===== src/rtl/inst_fetch_unit.sv =====
// Instruction memory + PC: words are loaded while mode=0 and streamed out sequentially while mode=1.
// One-cycle fetch latency; stall freezes all fetch state, and redirect loads a new PC with a one-bubble flush.
module inst_fetch_unit #(
    parameter int DATA_W = 32,
    parameter int DEPTH  = 32,
    parameter int ADDR_W = $clog2(DEPTH),
    parameter int PC_W   = ADDR_W + 2
) (
    input  logic              clk,
    input  logic              reset,
    input  logic              mode,
    input  logic              wr_en,
    input  logic [ADDR_W-1:0] wr_addr,
    input  logic [DATA_W-1:0] wr_data,
    input  logic              stall,
    input  logic              redirect,
    input  logic [PC_W-1:0]   redirect_pc,
    output logic [PC_W-1:0]   pc,
    output logic [DATA_W-1:0] instr,
    output logic [PC_W-1:0]   instr_pc,
    output logic              instr_valid
);

    typedef enum logic {
        ST_LOAD = 1'b0,
        ST_RUN  = 1'b1
    } state_t;

    state_t            state_q, state_d;
    logic [PC_W-1:0]   pc_q, pc_d;
    logic [DATA_W-1:0] instr_q, instr_d;
    logic [PC_W-1:0]   instr_pc_q, instr_pc_d;
    logic              instr_valid_q, instr_valid_d;
    logic [DATA_W-1:0] mem_q [DEPTH];
    logic [DATA_W-1:0] mem_d [DEPTH];

    always_comb begin
        state_d       = mode ? ST_RUN : ST_LOAD;
        pc_d          = pc_q;
        instr_d       = instr_q;
        instr_pc_d    = instr_pc_q;
        instr_valid_d = instr_valid_q;
        mem_d         = mem_q;

        // Fetching needs both the current and the sampled state to be RUN: this makes
        // the LOAD->RUN edge idle and a mode drop clear pc/valid on its own edge.
        if (state_q == ST_LOAD || !mode) begin
            pc_d          = '0;
            instr_valid_d = 1'b0;
        end else if (redirect) begin
            pc_d          = redirect_pc & ~PC_W'(3);
            instr_valid_d = 1'b0;
        end else if (!stall) begin
            instr_d       = mem_q[pc_q[PC_W-1:2]];
            instr_pc_d    = pc_q;
            instr_valid_d = 1'b1;
            pc_d          = pc_q + PC_W'(4);
        end

        // The fetch above reads mem_q, so a same-edge write is seen by the next fetch only.
        if (wr_en) begin
            mem_d[wr_addr] = wr_data;
        end
    end

    always_ff @(posedge clk or negedge reset) begin
        if (!reset) begin
            state_q       <= ST_LOAD;
            pc_q          <= '0;
            instr_q       <= '0;
            instr_pc_q    <= '0;
            instr_valid_q <= 1'b0;
            mem_q         <= '{default: '0};
        end else begin
            state_q       <= state_d;
            pc_q          <= pc_d;
            instr_q       <= instr_d;
            instr_pc_q    <= instr_pc_d;
            instr_valid_q <= instr_valid_d;
            mem_q         <= mem_d;
        end
    end

    assign pc          = pc_q;
    assign instr       = instr_q;
    assign instr_pc    = instr_pc_q;
    assign instr_valid = instr_valid_q;

endmodule


===== config.mk =====
export PLATFORM = asap7
export DESIGN_NAME = inst_fetch_unit
export DESIGN_NICKNAME = d
export VERILOG_FILES = /design/src/rtl/inst_fetch_unit.sv
export SDC_FILE = /design/constraint.sdc
export NUM_CORES = 2
export LEC_CHECK = 0
export ABC_AREA = 1
export BUFFER_PORTS_ARGS = -buffer_cell BUFx3_ASAP7_75t_R
export CORE_MARGIN = 2
export CORE_UTILIZATION = 45
export CORNER = TC
export CTS_BUF_LIST = BUFx2_ASAP7_75t_R BUFx4_ASAP7_75t_R BUFx8_ASAP7_75t_R
export CTS_CLUSTER_SIZE = 14
export DETAILED_ROUTE_END_ITERATION = 6
export GPL_TIMING_DRIVEN = 0
export PLACE_DENSITY = 0.7
export SYNTH_ARGS = -nofsm -noshare
export SYNTH_HDL_FRONTEND = slang
export SYNTH_SLANG_ARGS = --single-unit

===== constraint.sdc =====
# times in ps, capacitances in fF
create_clock -name clk -period 270 [get_ports clk]
set_input_delay 54 -clock clk [delete_from_list [all_inputs] [get_ports clk]]
set_output_delay 54 -clock clk [all_outputs]
set_load 5 [all_outputs]

==> impl_results.md <==
* Sequential Power Share at 40.8%
* Cells after DPL at 7983
* Total power at 13.2 mW
* Netlist Area Pre-Place at 874 µm²
* Seq/Total Area, Yosys at 46.3%
* Vias in the first global route at 57800
* CP max FO at 10
* Net count reported at finish at 7977
* GRT Overall Usage at 17.4%
* # IOs at 97
* Wire per inst at 4.13 µm
* Post-Syn Area per Cell at 0.136 µm²
* Routed Antenna Nets at 0
* CTS Buf Count at 134
* Ratio of cells with drive above 1 in the final layout at 18.5%
* Die Span X at 48.1 µm
* Synth top area cells: DFFASRHQNx1 46%, NOR2x1 9.6%, NAND2x1 9.5%, AO21x1 8.5%, AOI21x1 5.1%
* Hold Crit Depth at 5
* Sw Ratio at 33.8%
* Max Fclk at 2700 MHz
* Deepest clock path buffer count at 3
* Clk_skew at 11.4 ps
* # fillers at 9841
* RSZ-0062 raised after global routing: yes
* Area Overhead vs Synth at 16.1%
* Die area at 2310 µm²
* Startpoint types: register
* Post-Route WL at 34.8 mm
* FF+latch count, synth at 1068
* Gate power share at 28.0%
* DRC errors left at 0
* Drt via density at 8.43
* Final Cycle Share at 137%
* Row cnt at 162
* Initial drt markers at 2228
* Setup TNS after final layout at -5859 ps
* FF-to-FF setup slack at -101 ps
* Critical Path RT at 361 ps
* Gr ovfl total at 0
* Sw power at 4.47 mW
* Pint at 8.76 mW
* Leakage at 759 nW
* CTS tree: built
* Final worst slack at -101 ps
* Multi-input combinational cell area at 389 µm²
* Status: finished with violations
* YS warnings at 1
* Slew Limit Fails at 81
* PortBufs at 80
* Hold Violations, Final at 0
* Most frequent CP cell: BUFx12f
* Worst Tran Pin Value at 378 ps
* Area leader, netlist: DFFASRHQNx1
* Peak VDD IR at 0.00519 V
* Root Buffer Master: BUFx8
* Pin count of the biggest net entering global routing at 125
* Post-synth top area share at 46.3%
* Core Util, Final at 52.7%
* Die Ht at 48.1 µm
* PwrDens at 13000 nW/µm²
* Slowest-stage cell, CP: DFFASRHQNx1
* N_diodes at 0
* # clock sinks at 1068
* DR vias at 71100
* Final Wtd Congestion at 0.679
* Worst slack, placed at -110 ps
* Worst path arrival time at 462 ps
* CTS clk-pin slew, worst paths at 15 ps
* # setup viols final at 283
* First-pass GRT wire length at 45.4 mm
* CTS H-tree lvls at 4
* Storage cell area at 405 µm²
* Pre-Repair DR Iteration Count at 6
* Cell Chain, Critical Path: BUFx6f, INVx6, BUFx12f, BUFx4f, BUFx12f, BUFx12f, AOI21x1, OAI21x1, AOI21x1, OAI21x1, NAND3x1
* Max-cap violations at 0
* Tmin final at 371 ps
* Violations in the final reports: max-slew violations, negative setup slack
* Clock power frac at 31.2%
* Fin cells at 8434
* Later-pin clock latency in the skew report at 119 ps
* Critical path class: reg -> reg
* CORE AREA at 1930 µm²
* Hold/Removal Path Class: in -> reg
* FF-to-FF path depth at 11
* Critical path endpoint category: register
* Post-DP HPWL at 23.9 mm
* Synth Instances at 6416
* Initial Util at 45.4%
* Synth cell types at 32
* Max stage delay on crit path at 58 ps
* Worst relative slew slack at -18.2%
==> stage by stage <==
stage                     cell area (µm²)  hold slack [ps]
after detailed placement              944             61.1
after CTS                            1010             1.02
after global routing                 1010             3.69
after floorplan                       921             32.8
after global placement                940             60.7
final                                1010             9.99
==> Yosys cell counts <==
master	n
NOR3x1	23
AOI21x1	382
NAND2x1	945
TIELOx1	1
DFFASRHQNx1	1068
NOR2x1	959
NAND2x2	32
INVx4	3
OR3x1	1
NAND3x1	32
BUFx6f	38
BUFx4f	21
BUFx3	143
BUFx5	8
XOR2x2	1
AND2x2	85
BUFx4	4
AND3x1	13
OAI22x1	3
AO21x1	847
TIEHIx1	1
OR2x2	1
AOI211x1	64
NOR2x2	4
INVx2	3
BUFx12f	7
AND3x4	1
AO22x1	2
BUFx2	279
OA21x2	279
INVx1	827
OAI21x1	339
==> state kept, by name, indices dropped and copies added, names as in the netlist <==
name	cells
mem_q	1024
state_q	1
pc	5
instr_valid	1
instr	32
instr_pc	5
==> cell families (layout without fill, tap and decap cells) <==
| kind of cell | Yosys count | in the layout | share of synthesized area (%) |
|---|---|---|---|
| buffers and inverters | 1333 | 1875 | 9.23 |
| AOI/OAI and AO/OA | 1916 | 1916 | 22.7 |
| and+or+nand+nor | 2096 | 2096 | 21.7 |
| other | 2 | 1072 | 0.0100 |
| DFF | 1068 | 1068 | 46.3 |
| xor gates and xnor gates | 1 | 1 | 0.0184 |
==> cells in the final DEF (no fill, tap or decap), drive strengths merged <==
| cell type | instances |
|---|---|
| CKINVDC | 6 |
| NOR3 | 23 |
| OAI21 | 339 |
| AND2 | 85 |
| XOR2 | 1 |
| AND3 | 14 |
| TIEHI | 1068 |
| NAND3 | 32 |
| INV | 849 |
| AO21 | 847 |
| OAI22 | 3 |
| NAND2 | 977 |
| NOR2 | 963 |
| DFFASRHQN | 1068 |
| TIELO | 4 |
| AOI21 | 382 |
| AO22 | 2 |
| OR3 | 1 |
| OR2 | 1 |
| BUF | 1020 |
| AOI211 | 64 |
| OA21 | 279 |
==> cell type report <==
type / count / share of cell area [%]
Buffer: 499 / 5.36
Clock buffer: 215 / 3.19
Tap cell: 406 / 1.17
Sequential cell: 1068 / 39.9
Tie cell: 1072 / 4.62
Clock inverter: 22 / 0.329
Timing Repair Buffer: 306 / 3.36
Inverter: 833 / 3.67
Multi-Input combinational cell: 4013 / 38.4
==> routing by layer <==
| layer | wire length, µm | share of wire (%) | global-route usage [%] | vias to the layer above |
|---|---|---|---|---|
| M1 | - | - | - | 22000 |
| M2 | 9130 | 26 | 34.3 | 39100 |
| M3 | 15800 | 45 | 33.4 | 8585 |
| M4 | 7760 | 22 | 12.5 | 1226 |
| M5 | 1910 | 5.5 | 5.94 | 140 |
| M6 | 210 | 0.60 | 0.436 | 15 |
| M7 | 60 | 0.17 | 0.228 | - |
==> worst max-delay path: cells and delay by family, from the launching register on <==
family	cells	cell delay, ps
buf+inv	6	125
simple gates	1	28
flops	1	58
compound gates	4	95
==> timing repair <==
action / 4_1_cts / 5_1_grt
pin swaps: 47 / 36
endpoints found under the hold margin: 271 / 0
hold buffers: 111 / 0
setup buffers: 70 / 24
gates cloned: 5 / 3
setup endpoints to repair: 81 / 418
==> final timing paths <==
path,from,to
max in group asynchronous,reset,mem_q[910]
setup reg to reg,pc[3],instr[4]
setup / recovery,pc[3],instr[4]
hold reg to reg,mem_q[500],mem_q[500]
hold / removal,wr_data[26],mem_q[314]
min in group asynchronous,reset,mem_q[121]
==> power by group through the flow <==
stage | logic [mW] | registers (mW) | clock network [mW]
floorplan | 2.74 | 5.42 | 0
global placement | 3.35 | 5.56 | 0
detailed placement | 3.40 | 5.47 | 0
CTS | 3.59 | 5.39 | 4.06
global route | 3.81 | 5.43 | 4.23
finish | 3.70 | 5.40 | 4.12
Power figures use the tool's default switching activity.
